**src/rtl/beep_sequencer_if.sv**
```systemverilog
// Pattern request and buzzer drive bundle between the alarm controller and beep_sequencer.
// The master side issues requests; the slave side is the sequencer.
interface beep_sequencer_if;
  logic        start_i;
  logic        stop_i;
  logic [3:0]  count_i;
  logic [9:0]  on_ms_i;
  logic [9:0]  off_ms_i;
  logic [21:0] tone_i;
  logic        busy_o;
  logic        done_o;
  logic        buzz_en_o;
  logic [21:0] buzz_cmp_o;

  modport master (
    output start_i, stop_i, count_i, on_ms_i, off_ms_i, tone_i,
    input  busy_o, done_o, buzz_en_o, buzz_cmp_o
  );

  modport slave (
    input  start_i, stop_i, count_i, on_ms_i, off_ms_i, tone_i,
    output busy_o, done_o, buzz_en_o, buzz_cmp_o
  );
endinterface

```
**src/rtl/beep_sequencer.sv**
```systemverilog
// Plays a latched pattern of count tone bursts (on_ms on, off_ms off) on the buzzer,
// then pulses done. stop aborts at any time without a done pulse.
module beep_sequencer #(
  parameter int TICK_DIV = 50000
) (
  input  logic      clk_i,
  input  logic      rst_n_i,
  beep_sequencer_if.slave bus
);

  localparam int PW = (TICK_DIV > 1) ? $clog2(TICK_DIV) : 1;

  typedef enum logic [1:0] {S_IDLE, S_ON, S_OFF} state_t;

  state_t      r_state, w_state_next;
  logic [PW-1:0] r_presc, w_presc_next;
  logic [9:0]  r_ms_cnt, w_ms_cnt_next;
  logic [3:0]  r_beeps_left, w_beeps_left_next;
  logic [9:0]  r_on_ms, w_on_ms_next;
  logic [9:0]  r_off_ms, w_off_ms_next;
  logic [21:0] r_tone, w_tone_next;
  logic        r_busy, r_done, r_buzz_en;
  logic        w_done_next;
  logic        w_ms_tick;
  logic [9:0]  w_phase_ms;

  assign w_ms_tick  = (r_presc == PW'(TICK_DIV - 1));
  assign w_phase_ms = (r_state == S_ON) ? r_on_ms : r_off_ms;

  always_ff @(posedge clk_i or negedge rst_n_i) begin
    if (!rst_n_i) begin
      r_state      <= S_IDLE;
      r_presc      <= '0;
      r_ms_cnt     <= '0;
      r_beeps_left <= '0;
      r_on_ms      <= '0;
      r_off_ms     <= '0;
      r_tone       <= '0;
      r_busy       <= 1'b0;
      r_done       <= 1'b0;
      r_buzz_en    <= 1'b0;
    end else begin
      r_state      <= w_state_next;
      r_presc      <= w_presc_next;
      r_ms_cnt     <= w_ms_cnt_next;
      r_beeps_left <= w_beeps_left_next;
      r_on_ms      <= w_on_ms_next;
      r_off_ms     <= w_off_ms_next;
      r_tone       <= w_tone_next;
      r_busy       <= (w_state_next != S_IDLE);
      r_done       <= w_done_next;
      r_buzz_en    <= (w_state_next == S_ON);
    end
  end

  always_comb begin
    w_state_next      = r_state;
    w_presc_next      = r_presc;
    w_ms_cnt_next     = r_ms_cnt;
    w_beeps_left_next = r_beeps_left;
    w_on_ms_next      = r_on_ms;
    w_off_ms_next     = r_off_ms;
    w_tone_next       = r_tone;
    w_done_next       = 1'b0;

    if (bus.stop_i) begin
      // Abort: latched pattern and tone are kept, only the sequencing state is cleared.
      w_state_next      = S_IDLE;
      w_presc_next      = '0;
      w_ms_cnt_next     = '0;
      w_beeps_left_next = '0;
    end else begin
      case (r_state)
        S_IDLE: begin
          if (bus.start_i) begin
            // Zero durations are clamped to 1 ms so each phase always has length.
            w_on_ms_next  = (bus.on_ms_i == 10'd0) ? 10'd1 : bus.on_ms_i;
            w_off_ms_next = (bus.off_ms_i == 10'd0) ? 10'd1 : bus.off_ms_i;
            w_tone_next   = bus.tone_i;
            w_presc_next  = '0;
            w_ms_cnt_next = '0;
            if (bus.count_i != 4'd0) begin
              w_beeps_left_next = bus.count_i;
              w_state_next      = S_ON;
            end else begin
              w_done_next = 1'b1;
            end
          end
        end
        S_ON, S_OFF: begin
          w_presc_next = w_ms_tick ? '0 : r_presc + PW'(1);
          if (w_ms_tick) begin
            if (r_ms_cnt == w_phase_ms - 10'd1) begin
              w_ms_cnt_next = '0;
              if (r_state == S_OFF) begin
                w_state_next = S_ON;
              end else begin
                w_beeps_left_next = r_beeps_left - 4'd1;
                if (r_beeps_left == 4'd1) begin
                  w_state_next = S_IDLE;
                  w_done_next  = 1'b1;
                end else begin
                  w_state_next = S_OFF;
                end
              end
            end else begin
              w_ms_cnt_next = r_ms_cnt + 10'd1;
            end
          end
        end
        default: begin
          w_state_next = S_IDLE;
        end
      endcase
    end
  end

  assign bus.busy_o     = r_busy;
  assign bus.done_o     = r_done;
  assign bus.buzz_en_o  = r_buzz_en;
  assign bus.buzz_cmp_o = r_tone;

endmodule

```
**src/flat_wrapper.sv**
```systemverilog
// flat-port wrapper written by rule: the top's interface ports become plain ports
module beep_sequencer_flat 
#(
  parameter int TICK_DIV = 50000
)
  (clk_i, rst_n_i, bus_start_i, bus_stop_i, bus_count_i, bus_on_ms_i, bus_off_ms_i, bus_tone_i, bus_busy_o, bus_done_o, bus_buzz_en_o, bus_buzz_cmp_o);
  beep_sequencer_if bus_i ();
  input  logic clk_i;
  input  logic rst_n_i;
  input wire logic [$bits(bus_i.start_i)-1:0] bus_start_i;
  input wire logic [$bits(bus_i.stop_i)-1:0] bus_stop_i;
  input wire logic [$bits(bus_i.count_i)-1:0] bus_count_i;
  input wire logic [$bits(bus_i.on_ms_i)-1:0] bus_on_ms_i;
  input wire logic [$bits(bus_i.off_ms_i)-1:0] bus_off_ms_i;
  input wire logic [$bits(bus_i.tone_i)-1:0] bus_tone_i;
  output wire logic [$bits(bus_i.busy_o)-1:0] bus_busy_o;
  output wire logic [$bits(bus_i.done_o)-1:0] bus_done_o;
  output wire logic [$bits(bus_i.buzz_en_o)-1:0] bus_buzz_en_o;
  output wire logic [$bits(bus_i.buzz_cmp_o)-1:0] bus_buzz_cmp_o;
  assign bus_i.start_i = bus_start_i;
  assign bus_i.stop_i = bus_stop_i;
  assign bus_i.count_i = bus_count_i;
  assign bus_i.on_ms_i = bus_on_ms_i;
  assign bus_i.off_ms_i = bus_off_ms_i;
  assign bus_i.tone_i = bus_tone_i;
  assign bus_busy_o = bus_i.busy_o;
  assign bus_done_o = bus_i.done_o;
  assign bus_buzz_en_o = bus_i.buzz_en_o;
  assign bus_buzz_cmp_o = bus_i.buzz_cmp_o;
  beep_sequencer #(.TICK_DIV(TICK_DIV)) u_core (.clk_i(clk_i), .rst_n_i(rst_n_i), .bus(bus_i));
endmodule
```
**config.mk**
```make
export PLATFORM = ihp-sg13g2
export DESIGN_NAME = beep_sequencer_flat
export DESIGN_NICKNAME = d
export VERILOG_FILES = /design/src/rtl/beep_sequencer_if.sv /design/src/rtl/beep_sequencer.sv /design/src/flat_wrapper.sv
export SDC_FILE = /design/constraint.sdc
export NUM_CORES = 1
export LEC_CHECK = 0
export ABC_AREA = 1
export BUFFER_PORTS_ARGS = -buffer_cell sg13g2_buf_2
export CAP_MARGIN = 25
export CORE_MARGIN = 35
export CORE_UTILIZATION = 40
export CTS_CLUSTER_DIAMETER = 80
export DETAILED_ROUTE_END_ITERATION = 10
export HOLD_SLACK_MARGIN = 0.02
export SYNTH_ARGS = -nofsm -noshare
export SYNTH_HDL_FRONTEND = slang
export SYNTH_SLANG_ARGS = --single-unit
export TNS_END_PERCENT = 10
```
**constraint.sdc**
```tcl
create_clock -name clk_i -period 2.17 [get_ports clk_i]
set_input_delay 0.3255 -clock clk_i [delete_from_list [all_inputs] [get_ports clk_i]]
set_output_delay 0.3255 -clock clk_i [all_outputs]
set_load 0.1 [all_outputs]
```
* Word-level counts from Yosys, hierarchy flattened
Index checks and enable logic that the tools add are counted.
Cells by class: bitwise logic cells 1, multiplexer cells 35, eq/ne operators 11, reduce and logical (&&, ||, !) cells 11, add/sub/neg operators 4
Operators by type and width (count):
- $mux 10 | 7
- $mux 16 | 3
- $pmux 16 s2 | 1
- $mux 4 | 6
- $logic_not 10->1 | 2
- $pmux 10 s2 | 1
- $add 16x1->16 const B | 1
- $eq 16x16->1 const B | 1
- $mux 2 | 7
- $add 10x1->10 const B | 1
- $eq 10x10->1 | 1
- $sub 10x1->10 const B | 1
- $ne 3x2->1 const B | 3
- $pmux 4 s2 | 1
- $mux 1 | 7
- $ne 3x3->1 const B | 2
- $reduce_and 3->1 | 2
- $reduce_and 6->1 | 1
- $eq 2x1->1 const B | 2
- $eq 4x1->1 const B | 1
- $pmux 2 s2 | 1
- $reduce_bool 4->1 | 1
- $sub 4x1->4 const B | 1
- $reduce_bool 3->1 | 1
- other kinds (7) | 7
Word-level totals: output and inout bits 25, bits of input ports 50, register bits after elaboration 77

* Depth between registers and ports, before layout
Gate-level depths: netlist of run 1.
word-level depth 9, mapped depth 21, gate-level depth less buffers 20

* Least setup slack after synthesis of run 1
Ideal clock, no wire load.
kind flip-flop to flip-flop, from reg u_core.r_state[0], to reg u_core.r_ms_cnt[1], slack 183 ps, stages on the path, launching flop included 15, data required time 2044 ps, period minus slack after synthesis 1987 ps, setup time 126 ps, arrival time 1862 ps, buffers on the path 1, cell sequence dfrbpq_1 > nand2_2 > buf_8 > o21ai_1 > nand3_1 > nor2_2 > nand2_1 > nand2_1 > nand2_1 > xnor2_1 > nand2_1 > nor2_2 > nand2_2 > a21oi_2 > nor3_1
Between the ends: cells in the longest elaborated chain, start to end 8
Ends and longest elaborated chain:
- from (decl) | RTL line beep_sequencer.sv:15 | state_t r_state, w_state_next;
- from (signal assigned) | RTL line beep_sequencer.sv:43 | r_state <= w_state_next;
- $eq 2x1->1 | RTL line beep_sequencer.sv:28, beep_sequencer.sv:73
- $mux 10 | RTL line beep_sequencer.sv:28 | assign w_phase_ms = (r_state == S_ON) ? r_on_ms : r_off_ms;
- $sub 10x1->10 | RTL line beep_sequencer.sv:93 | if (r_ms_cnt == w_phase_ms - 10'd1) begin
- $eq 10x10->1 | RTL line beep_sequencer.sv:93
- $mux 10 | RTL line beep_sequencer.sv:93
- $mux 10 | RTL line beep_sequencer.sv:92 | if (w_ms_tick) begin
- $pmux 10 s2 | RTL line beep_sequencer.sv:73 | case (r_state)
- $mux 10 | RTL line beep_sequencer.sv:66 | if (bus.stop_i) begin
- to (signal assigned) | RTL line beep_sequencer.sv:45 | r_ms_cnt <= w_ms_cnt_next;
- to (decl) | RTL line beep_sequencer.sv:17 | logic [9:0] r_ms_cnt, w_ms_cnt_next;
Parallel ways exist; a longest one is shown, timed or not. The select of a mux whose other input is x is not followed. A chain may end at the register's enable or synchronous reset.

* Worst setup path in the final report of run 1
from reg u_core.r_state[1], to reg u_core.r_ms_cnt[7]
Same word-level chain as after synthesis.

==> tab_implementation.tex, run 1 <==
\begin{tabular}{lr}
\hline
Metric & Value \\
\hline
\multicolumn{2}{l}{\textbf{Power}} \\
Max rail drop VDD & 0.00481 V \\
Switching portion of total power & 24.9\% \\
Power share of the sequential group & 56.3\% \\
Cell internal power dissipation & roughly 2.9 mW \\
Power share of the clock group & around a quarter \\
Switching power & just under 1 mW \\
Static leakage power & slightly below 600 nW \\
Power Dens Cells & 461 nW/um\^{}2 \\
Proportion of power drawn by combinational gates & 19.6\% \\
\multicolumn{2}{l}{\textbf{Timing}} \\
Final critical path time including I/O delays and setup & approximately 2 ns \\
Fin Clk Skew & 0.00915 ns \\
Highest clock rate & 0.505 GHz \\
Final setup violation count & 0 \\
Post-route worst hold slack & 0.173 ns \\
Hold Violations, Final & 0 \\
Share of the clock period used by the worst path & 91.3\% \\
Pins over their fanout limit & 1 \\
Worst slew slack as a fraction of its limit & 89.5\% \\
Count of pins over their slew limit & 0 \\
Final-layout setup total negative slack & 0 ns \\
Slew at the pin closest to its max-slew limit & about 0.26 ns \\
\multicolumn{2}{l}{\textbf{Routing}} \\
Wire length on Metal2 & 6970 microns \\
Vias after detailed routing & approximately 3200 \\
Length of routed Metal3 wiring & $\sim$6900 microns \\
Final wirelength & 14000 microns \\
Average wire per cell in the routed design & 24.2 microns \\
Metal4 routed wirelength & 160 microns \\
Number of search-and-repair iterations in the first detailed-routing pass & 4 \\
Residual DRC count & 0 \\
Starting DRC count in detailed routing & 128 \\
Post-detailed-route via-to-cell ratio & 5.60 \\
Post-DRT Antenna Nets & 0 \\
\multicolumn{2}{l}{\textbf{Synth}} \\
Post-Synthesis Net Count & 513 \\
Top area cells in the synthesized netlist & dfrbpq\_1, nand2\_1, mux2\_1 \\
Warnings from Yosys & 1 \\
Cell with the most instances after synthesis & nand2\_1 \\
Sequential share of the synthesized area & a little over half \\
Commonest cells post-synth & nand2\_1, dfrbpq\_1, inv\_1, nor2\_1, o21ai\_1 \\
Largest area contributor in the synthesized netlist & dfrbpq\_1 \\
Number of distinct library cells after synthesis & 28 \\
Synth Flop Type & dfrbpq\_1 \\
Instance count of the mapped netlist & 463 \\
Post-synthesis instance area & 7150 sq um \\
Register bit count reported by yosys & 76 \\
Synth Area per Inst & 15.4 sq um \\
Proportion of netlist area held by the largest area contributor & 52.1\% \\
\multicolumn{2}{l}{\textbf{Final layout}} \\
Layout fillers & 1019 \\
Fin util & 48.9\% \\
Area occupied by multi-input gates & 2970 sq um \\
Nets@finish & around 630 \\
Number of standard cells in the layout, taps in and fillers out & 579 \\
Syn-to-layout area delta & 17.2\% \\
Non-Filler Cell Area, Final & 8380 sq um \\
Diodes inserted & 0 \\
Area taken by flip-flops and latches & 3720 sq um \\
Share of final-layout standard cells stronger than drive strength 1 & 19.0\% \\
\multicolumn{2}{l}{\textbf{Die}} \\
Number of I/O pins & 75 \\
Floorplan row count & 34 \\
Width of the die & 204 microns \\
Placeable core region & 17100 sq um \\
Vertical extent of the die & between 200 and 250 microns \\
Die Outline Area & 41500 sq um \\
Tapcells & 0 \\
Initial cell density of the core & 41.7\% \\
\multicolumn{2}{l}{\textbf{Worst setup path}} \\
Cell type group with the largest total delay on the critical path & simple AND/OR/NAND/NOR gates \\
Worst Path Max Fanout & 8 \\
Start-to-end type of the worst setup path & reg2reg \\
Crit path buf inv count & 3 \\
Crit start category & flip-flop \\
CP most frequent cell & nand2\_1 \\
WP data required & 2.38 ns \\
Cell-by-cell listing of the critical path & inv\_8 -> nand2\_2 -> buf\_2 -> o21ai\_1 -> nand4\_1 -> nand2\_1 -> nand2\_1 -> nand2\_1 -> nand2\_1 -> nor2\_1 -> nand2\_1 -> nor2\_2 -> nand2\_2 -> a21oi\_2 -> buf\_4 -> nor3\_1 \\
CP max stage delay & 0.28 ns \\
Arrival time reported for the critical path endpoint & 2.19 ns \\
Kind of capture point of the worst setup path & flip-flop \\
CP max-delay cell & nand4\_1 \\
\multicolumn{2}{l}{\textbf{Clock network}} \\
Buffer cell driving the clock tree root & buf\_4 \\
Worst skew pair latency & about 0.34 ns \\
Longest Clk Path Bufs & 2 \\
Reg clk slew, reported paths & 0.04 ns \\
Number of H-tree levels & 4 \\
TritonCTS clock tree & built \\
CTS buffer count & 17 \\
Sinks on Clock Net & 76 \\
\multicolumn{2}{l}{\textbf{Job}} \\
Reported max-cap violation count & 0 \\
\multicolumn{2}{l}{\textbf{Global route}} \\
Global-route congestion overflow total & 0 \\
Largest net degree at the start of global routing & 17 \\
Via count of the first global-routing pass & 3358 \\
Wire length of the first global-routing pass & 21500 microns \\
Gr usage total & 4.55\% \\
Antenna violations before repair & 0 \\
\multicolumn{2}{l}{\textbf{Placement}} \\
Count of port buffers added during placement & between 70 and 80 \\
RePlAce Congestion & 0.555 \\
Hpwl dp & 11600 microns \\
Placed instance count & between 500 and 600 \\
Placement-stage cell area & 7950 sq um \\
\multicolumn{2}{l}{\textbf{Worst hold path}} \\
Type of the worst min-delay path & in2reg \\
\multicolumn{2}{l}{\textbf{Status}} \\
Run status & finished with violations \\
Violated checks & fanout limit \\
\hline
\end{tabular}
==> timing repair <==
| action | 4_1_cts | 5_1_grt |
|---|---|---|
| hold buffers | 0 | 0 |
| setup endpoints to repair | 0 | 8 |
| setup buffers | 0 | 2 |
| resized for setup | 0 | 2 |
==> power groups by stage <==
stage	Combinational, mW	Sequential, mW	Clock [mW]
floorplan	0.290	2.46	0
global placement	0.754	2.19	0
detailed placement	0.762	2.19	0
CTS	0.761	2.18	0.948
global route	0.817	2.19	1.00
finish	0.757	2.17	0.929
==> per-layer routing <==
layer | GRT usage, % | vias to the layer above | share of wire, %
Metal4 | 0 | 0 | 1.1
Metal3 | 8.24 | 35 | 49
Metal1 | - | 1778 | -
Metal5 | 0 | - | 0
Metal2 | 10.1 | 1428 | 50
==> per-stage QoR <==
stage / setup slack, ns / power, mW
2_1_floorplan: 0.183 / 2.75
3_3_place_gp: 0.224 / 2.95
3_5_place_dp: 0.142 / 2.96
4_1_cts: 0.121 / 3.89
5_1_grt: -0.0122 / 4.01
6_report: 0.189 / 3.86
==> cells by family (layout without fill, tap and decap cells) <==
family          count (synthesis)  in the layout  synth area share [%]
buf+inv                        75            191                  6.44
mux                            26             26                  6.60
xor+xnor                        9              9                  1.83
flops                          76             76                  52.1
simple gates                  223            223                  26.0
compound gates                 54             54                  7.05
==> state kept, by name (all words and copies together) (netlist names) <==
| register | cells |
|---|---|
| u_core.r_beeps_left | 4 |
| u_core.bus.done_o | 1 |
| u_core.r_ms_cnt | 10 |
| u_core.r_presc | 16 |
| u_core.r_state | 2 |
| u_core.bus.buzz_cmp_o | 22 |
| u_core.bus.busy_o | 1 |
| u_core.r_off_ms | 10 |
| u_core.r_on_ms | 10 |
==> layout by cell type, fill, tap and decap left out <==
cell	n
buf_1	30
nand2_1	91
dfrbpq_1	76
nor3_1	20
nor2_1	40
xnor2_1	8
nand3b_1	2
nor4_1	4
a21oi_2	2
inv_2	1
nor3_2	5
and2_1	2
a21oi_1	14
buf_4	2
buf_8	16
nand4_1	4
xor2_1	1
mux2_1	26
nand2_2	3
a21o_1	1
nand3_1	26
buf_2	75
inv_1	66
inv_8	1
nor2b_1	5
nor2_2	5
and3_1	1
nand2b_1	15
o21ai_1	37
==> final timing paths <==
check	start	to	slack [ns]	cells past startpoint
setup / recovery	u_core.r_state[1]$_DFF_PN0_	u_core.r_ms_cnt[7]$_DFFE_PN0P_	0.19	16
hold / removal	bus_off_ms_i[0]	u_core.r_off_ms[0]$_DFFE_PN0P_	0.17	3
setup reg to reg	u_core.r_state[1]$_DFF_PN0_	u_core.r_ms_cnt[7]$_DFFE_PN0P_	0.19	16
hold reg to reg	u_core.r_presc[14]$_DFFE_PN0P_	u_core.r_presc[14]$_DFFE_PN0P_	0.29	2
max in group asynchronous	rst_n_i	u_core.r_off_ms[1]$_DFFE_PN0P_	1.31	4
min in group asynchronous	rst_n_i	u_core.r_ms_cnt[8]$_DFFE_PN0P_	0.24	1
==> cell type report <==
class,count,area share (%)
Clock buffer,17,4.68
Clock inverter,4,0.260
Inverter,64,4.33
Multi-Input combinational cell,312,35.4
Sequential cell,76,44.4
Timing Repair Buffer,106,10.9
==> worst min-delay path: cells and delay by family <==
kind / cells / cell delay, ns
AOI/OAI and AO/OA: 1 / 0.04
and+or+nand+nor: 1 / 0.04
buffers and inverters: 1 / 0.05
Note: power is estimated with default switching activity, not from simulation.
==> run 2, diff against run 1 <==
- CORE_ASPECT_RATIO: not set -> 0.75
- GPL_TIMING_DRIVEN: not set -> 0
==> tab_implementation.tex, run 2 (synthesis gave the netlist of run 1 again) <==
\begin{tabular}{lr}
\hline
Metric & Value \\
\hline
\multicolumn{2}{l}{\textbf{Status}} \\
Run status & finished with violations \\
Violated checks & fanout limit \\
\multicolumn{2}{l}{\textbf{Global route}} \\
Via count of the first global-routing pass & 3595 (+7.1\%) \\
Antenna violations before repair & 0 (unchanged) \\
Wire length of the first global-routing pass & 23800 microns (+11\%) \\
Largest net degree at the start of global routing & 17 (unchanged) \\
Gr usage total & 5.08\% (+0.53 points) \\
Global-route congestion overflow total & 0 (unchanged) \\
\multicolumn{2}{l}{\textbf{Worst setup path}} \\
Kind of capture point of the worst setup path & flip-flop \\
Worst Path Max Fanout & 8 (unchanged) \\
Cell-by-cell listing of the critical path & nand2\_2 -> buf\_8 -> buf\_16 -> o21ai\_1 -> nand3\_1 -> nor2\_2 -> nand3\_1 -> buf\_1 -> nand2b\_1 -> nand2\_2 -> xnor2\_1 -> nor2\_2 -> nand2\_2 -> nand2\_1 -> nand3\_1 -> nand2\_1 -> nand2\_1 \\
WP data required & 2.34 ns (-0.04 ns) \\
Crit start category & flip-flop \\
Start-to-end type of the worst setup path & reg2reg \\
Arrival time reported for the critical path endpoint & 2.23 ns (+0.04 ns) \\
CP max stage delay & 0.22 ns (-0.06 ns) \\
CP max-delay cell & dfrbpq\_2 \\
\multicolumn{2}{l}{\textbf{Final layout}} \\
Flip-flop count of the largest register, all copies and words added & 22 (unchanged) \\
Diodes inserted & 0 (unchanged) \\
Syn-to-layout area delta & 25.4\% \\
Number of standard cells in the layout, taps in and fillers out & 599 (+3.5\%) \\
Area occupied by multi-input gates & 2980 sq um (+0.49\%) \\
Area taken by flip-flops and latches & 3730 sq um (about the same) \\
Nets@finish & 647 (+3.2\%) \\
Fin util & 53.1\% (+4.3 points) \\
Share of final-layout standard cells stronger than drive strength 1 & 20.4\% (+1.4 points) \\
Layout fillers & 950 (-6.8\%) \\
Most frequent standard cell in the layout excluding fill and tap cells & nand2\_1 \\
Most used cells in the layout excluding fill and tap cells & nand2\_1, buf\_2, dfrbpq\_1, inv\_1, buf\_1 \\
\multicolumn{2}{l}{\textbf{Routing}} \\
Post-DRT Antenna Nets & 0 (unchanged) \\
Starting DRC count in detailed routing & 153 (+20\%) \\
Residual DRC count & 0 (unchanged) \\
Post-detailed-route via-to-cell ratio & 5.80 (+3.6\%) \\
Number of search-and-repair iterations in the first detailed-routing pass & 4 (unchanged) \\
Final wirelength & 15900 microns (+14\%) \\
Vias after detailed routing & 3474 (+7.2\%) \\
Average wire per cell in the routed design & 26.6 microns (+9.9\%) \\
\multicolumn{2}{l}{\textbf{Placement}} \\
Placed instance count & 561 (+0.90\%) \\
Count of port buffers added during placement & 74 (unchanged) \\
RePlAce Congestion & 0.509 (-8.2\%) \\
Hpwl dp & 12800 microns (+10\%) \\
\multicolumn{2}{l}{\textbf{Clock network}} \\
CTS buffer count & 17 (unchanged) \\
Worst skew pair latency & 0.29 ns (-0.05 ns) \\
Hold buffer count at CTS & 0 (unchanged) \\
Reg clk slew, reported paths & 0.03 ns (about the same) \\
TritonCTS clock tree & built \\
Longest Clk Path Bufs & 2 (unchanged) \\
Sinks on Clock Net & 76 (unchanged) \\
Number of H-tree levels & 4 (unchanged) \\
Buffer cell driving the clock tree root & buf\_8 \\
\multicolumn{2}{l}{\textbf{Job}} \\
Reported max-cap violation count & 0 (unchanged) \\
\multicolumn{2}{l}{\textbf{Timing}} \\
Count of pins over their slew limit & 0 (unchanged) \\
Share of the clock period used by the worst path & 94.7\% (+3.4 points) \\
Fin Clk Skew & 0.00353 ns (-0.00562 ns) \\
Slew at the pin closest to its max-slew limit & 0.286 ns (+0.0239 ns) \\
Hold Violations, Final & 0 (unchanged) \\
Highest clock rate & 0.487 GHz (-3.6\%) \\
Pins over their fanout limit & 1 (unchanged) \\
Worst slew slack as a fraction of its limit & 88.6\% (-0.95 points) \\
Final critical path time including I/O delays and setup & 2.05 ns (+0.0736 ns) \\
Final setup violation count & 0 (unchanged) \\
Post-route worst hold slack & 0.216 ns (+0.0429 ns) \\
\multicolumn{2}{l}{\textbf{Die}} \\
Die Outline Area & 41700 sq um (+0.47\%) \\
Width of the die & 224 microns (+10\%) \\
Tapcells & 0 (unchanged) \\
Floorplan row count & 29 (-15\%) \\
Vertical extent of the die & 186 microns (-8.8\%) \\
Number of I/O pins & 75 (unchanged) \\
Initial cell density of the core & 42.3\% (+0.64 points) \\
Placeable core region & 16900 sq um (-1.5\%) \\
\multicolumn{2}{l}{\textbf{Power}} \\
Max rail drop VDD & 0.0471 V (+880\%) \\
Static leakage power & 552 nW (-6.2\%) \\
Power Dens Cells & 508 nW/um\^{}2 (+10\%) \\
Power consumption & 4.56 mW (+18\%) \\
\multicolumn{2}{l}{\textbf{Worst hold path}} \\
Type of the worst min-delay path & in2reg \\
\hline
\end{tabular}
## run 2: changes by cell type in the layout (fill, tap and decap cells not counted), sizes merged
cell and delta:
buf +20
## run 2: power breakdown
group          switching [mW]  internal [mW]
clock                   0.470           1.11
sequential             0.0621           2.11
combinational           0.556          0.250
## run 2: final cells by class
cell class	count	area share, %
Inverter	64	4.04
Clock inverter	4	0.243
Buffer	11	1.09
Timing Repair Buffer	115	11.5
Clock buffer	17	8.35
Multi-Input combinational cell	312	33.2
Sequential cell	76	41.5
## run 2: critical path: cells and delay by family, from the launching register on
family                    cells  cell delay [ns]
and+or+nand+nor              12             1.14
buffers and inverters         3             0.27
AOI/OAI and AO/OA             1             0.18
DFF                           1             0.22
xor gates and xnor gates      1             0.12
## run 2: per-stage QoR
step,area [sq um],setup TNS [ns],worst slack [ns]
finish,8970,0,0.115
CTS,8810,0,0.0109
global placement,7820,0,0.165
detailed placement,8000,-1.78,-0.213
floorplan,7150,0,0.183
global route,8970,-0.935,-0.0752
## run 2: final timing paths
check | start | to | slack, ns | cells after the start
setup reg to reg | u_core.r_state[0]$_DFF_PN0_ | u_core.bus.busy_o$_DFF_PN0_ | 0.12 | 17
max in group asynchronous | rst_n_i | u_core.bus.buzz_cmp_o[4]$_DFFE_PN0P_ | 1.01 | 5
setup / recovery | u_core.r_state[0]$_DFF_PN0_ | u_core.bus.busy_o$_DFF_PN0_ | 0.12 | 17
min in group asynchronous | rst_n_i | u_core.r_presc[4]$_DFFE_PN0P_ | 0.42 | 2
hold reg to reg | u_core.r_presc[14]$_DFFE_PN0P_ | u_core.r_presc[14]$_DFFE_PN0P_ | 0.28 | 2
hold / removal | bus_off_ms_i[0] | u_core.r_off_ms[0]$_DFFE_PN0P_ | 0.22 | 3
## run 2: layer usage
layer,up-vias,wire length [microns],global-route usage (%)
Metal1,1828,-,-
Metal2,1568,8050,11.7
Metal3,76,7570,8.89
Metal4,2,277,0
Metal5,-,7,0
## run 2: repair_timing
item,in CTS,in global routing
setup endpoints to repair,15,18
setup buffers,2,15
pin swaps,3,9
gates resized for setup,7,9
==> run 3, diff against run 2 <==
- BUFFER_PORTS_ARGS: -buffer_cell sg13g2_buf_2 -> -buffer_cell sg13g2_buf_4
- REMOVE_ABC_BUFFERS: not set -> 1
==> tab_implementation.tex, run 3 (synthesis gave the netlist of run 1 again) <==
\begin{tabular}{lr}
\hline
Metric & Value \\
\hline
\multicolumn{2}{l}{\textbf{Routing}} \\
Starting DRC count in detailed routing & 131 (-14\%) \\
Number of search-and-repair iterations in the first detailed-routing pass & 4 (unchanged) \\
Post-detailed-route via-to-cell ratio & 5.67 (-2.2\%) \\
Residual DRC count & 0 (unchanged) \\
Vias after detailed routing & 3329 (-4.2\%) \\
Post-DRT Antenna Nets & 0 (unchanged) \\
Final wirelength & 15900 microns (+0.11\%) \\
Average wire per cell in the routed design & 27.1 microns (+2.2\%) \\
\multicolumn{2}{l}{\textbf{Clock network}} \\
Number of H-tree levels & 4 (unchanged) \\
Reg clk slew, reported paths & 0.03 ns (about the same) \\
CTS buffer count & 17 (unchanged) \\
TritonCTS clock tree & built \\
Longest Clk Path Bufs & 2 (unchanged) \\
Buffer cell driving the clock tree root & buf\_8 \\
Hold buffer count at CTS & 0 (unchanged) \\
Worst skew pair latency & 0.29 ns (about the same) \\
Sinks on Clock Net & 76 (unchanged) \\
\multicolumn{2}{l}{\textbf{Final layout}} \\
Fin util & 54.8\% (+1.7 points) \\
Diodes inserted & 0 (unchanged) \\
Share of final-layout standard cells stronger than drive strength 1 & 21.0\% (+0.59 points) \\
Flip-flop count of the largest register, all copies and words added & 22 (unchanged) \\
Nets@finish & 635 (-1.9\%) \\
Syn-to-layout area delta & 29.5\% \\
Most frequent standard cell in the layout excluding fill and tap cells & nand2\_1 \\
Layout fillers & 936 (-1.5\%) \\
Most used cells in the layout excluding fill and tap cells & nand2\_1, buf\_4, dfrbpq\_1, inv\_1, nor2\_1 \\
\multicolumn{2}{l}{\textbf{Timing}} \\
Pins over their fanout limit & 1 (unchanged) \\
Final setup violation count & 0 (unchanged) \\
Hold Violations, Final & 0 (unchanged) \\
Count of pins over their slew limit & 0 (unchanged) \\
Slew at the pin closest to its max-slew limit & 0.246 ns (-0.0399 ns) \\
Worst slew slack as a fraction of its limit & 90.2\% (+1.6 points) \\
Fin Clk Skew & 0.00609 ns (+0.00256 ns) \\
Final critical path time including I/O delays and setup & 1.98 ns (-0.0724 ns) \\
Highest clock rate & 0.504 GHz (+3.7\%) \\
Share of the clock period used by the worst path & 91.4\% (-3.3 points) \\
\multicolumn{2}{l}{\textbf{Worst setup path}} \\
Kind of capture point of the worst setup path & flip-flop \\
Arrival time reported for the critical path endpoint & 2.16 ns (-0.07 ns) \\
Crit path from & u\_core.r\_state[0]\$\_DFF\_PN0\_ \\
Worst Path Max Fanout & 8 (unchanged) \\
WP data required & 2.34 ns (about the same) \\
RR Startpoint & u\_core.r\_state[0]\$\_DFF\_PN0\_ \\
Crit start category & flip-flop \\
Start-to-end type of the worst setup path & reg2reg \\
\multicolumn{2}{l}{\textbf{Die}} \\
Die Outline Area & 41700 sq um (unchanged) \\
Width of the die & 224 microns (unchanged) \\
Number of I/O pins & 75 (unchanged) \\
Floorplan row count & 29 (unchanged) \\
Initial cell density of the core & 42.3\% (unchanged) \\
Tapcells & 0 (unchanged) \\
Placeable core region & 16900 sq um (unchanged) \\
Vertical extent of the die & 186 microns (unchanged) \\
\multicolumn{2}{l}{\textbf{Power}} \\
Cell internal power dissipation & 3.52 mW (+1.5\%) \\
Switching power & 1.08 mW (-0.82\%) \\
Power share of the clock group & 34.1\% (-0.5 points) \\
Proportion of power drawn by combinational gates & 18.6\% (+0.9 points) \\
Max rail drop VDD & 0.00693 V (-85\%) \\
Static leakage power & 542 nW (-1.9\%) \\
Power consumption & 4.60 mW (+0.92\%) \\
Power Dens Cells & 497 nW/um\^{}2 (-2.2\%) \\
Power share of the sequential group & 47.3\% (-0.4 points) \\
Switching portion of total power & 23.5\% (-0.41 points) \\
\multicolumn{2}{l}{\textbf{Worst hold path}} \\
Hold path startpoint & bus\_tone\_i[1] \\
Type of the worst min-delay path & in2reg \\
\multicolumn{2}{l}{\textbf{Global route}} \\
Metal2 track demand over resource & 13.3\% (+1.5 points) \\
Gr usage total & 5.18\% (+0.096 points) \\
Metal3 Resource Use GR & 8.05\% (-0.84 points) \\
Global-route congestion overflow total & 0 (unchanged) \\
Global routing's busiest layer & Metal2 \\
Via count of the first global-routing pass & 3522 (-2.0\%) \\
Largest net degree at the start of global routing & 17 (unchanged) \\
Wire length of the first global-routing pass & 24300 microns (+2.3\%) \\
Antenna violations before repair & 0 (unchanged) \\
Metal4 track demand over resource in global routing & 0\% (unchanged) \\
\multicolumn{2}{l}{\textbf{Status}} \\
Run status & finished with violations \\
Violated checks & fanout limit \\
\multicolumn{2}{l}{\textbf{Placement}} \\
Hpwl dp & 12900 microns (+0.92\%) \\
RePlAce Congestion & 0.494 (-3.0\%) \\
Count of port buffers added during placement & 74 (unchanged) \\
\multicolumn{2}{l}{\textbf{Job}} \\
Reported max-cap violation count & 0 (unchanged) \\
\hline
\end{tabular}
run 3: cell types whose count changed in the layout (fill, tap and decap cells not counted), moves of 2 or more:
| cell | before | now |
|---|---|---|
| buf_4 | 0 | 75 |
| buf_2 | 79 | 5 |
| buf_1 | 44 | 32 |
| nand2_1 | 88 | 90 |
| nand2_2 | 6 | 4 |
run 3: worst paths after layout:
kind | end | slack, ns | cells past startpoint
setup / recovery | u_core.r_ms_cnt[9]$_DFFE_PN0P_ | 0.19 | 15
hold reg to reg | u_core.r_presc[14]$_DFFE_PN0P_ | 0.29 | 2
setup reg to reg | u_core.r_ms_cnt[9]$_DFFE_PN0P_ | 0.19 | 15
min in group asynchronous | u_core.r_presc[3]$_DFFE_PN0P_ | 0.38 | 2
hold / removal | u_core.bus.buzz_cmp_o[1]$_DFFE_PN0P_ | 0.22 | 2
max in group asynchronous | u_core.r_presc[9]$_DFFE_PN0P_ | 1.22 | 4
run 3: worst max-delay path, cell delays in order (launching register included):
cell      delay (ns)
dfrbpq_2        0.23
inv_1           0.07
nor2_2          0.12
nor2_1          0.10
nand2_1         0.09
nor2b_2         0.09
buf_2           0.15
inv_2           0.10
a21oi_2         0.16
inv_2           0.06
buf_2           0.14
nand2_1         0.09
nor2_1          0.15
nand2_1         0.10
xnor2_1         0.12
nor2_1          0.07
run 3: metrics by stage:
stage	setup TNS (ns)	area (sq um)	setup slack [ns]	hold slack (ns)	cells
floorplan	0	7050	0.0124	0.264	452
global placement	-10.89	8130	-0.339	0.275	526
detailed placement	-1.99	8350	-0.238	0.284	557
CTS	0	9180	0.00265	0.204	582
global route	-0.00569	9260	-0.00569	0.196	587
finish	0	9260	0.187	0.223	587
run 3: metal layers:
| metal | vias to the layer above | part of all wire, % | wire length, microns |
|---|---|---|---|
| Metal1 | 1804 | - | - |
| Metal2 | 1476 | 56 | 8880 |
| Metal3 | 49 | 43 | 6850 |
| Metal4 | 0 | 1.2 | 195 |
| Metal5 | - | 0 | 0 |
run 3: final cells by class:
type | instances | area (sq um) | area share [%]
flip-flops and latches | 76 | 3730 | 40.3
repair buffers | 114 | 1410 | 15.3
multi-input cells | 312 | 2980 | 32.2
inverters | 64 | 365 | 3.94
clock buffers | 17 | 749 | 8.09
clock inverters | 4 | 21.8 | 0.235
run 3: power groups by stage:
stage / Clock (mW) / Sequential, mW / Combinational, mW
final: 1.57 / 2.18 / 0.854
after global routing: 1.64 / 2.19 / 0.915
after CTS: 1.60 / 2.18 / 0.849
after detailed placement: 0 / 2.19 / 0.835
after global placement: 0 / 2.19 / 0.817
after floorplan: 0 / 2.46 / 0.290
run 3: what timing repair did:
action,in CTS,in global routing
gates resized for setup,8,8
setup buffers,4,6
endpoints found under the setup margin,16,17
pin swaps,0,5
gates cloned,0,0
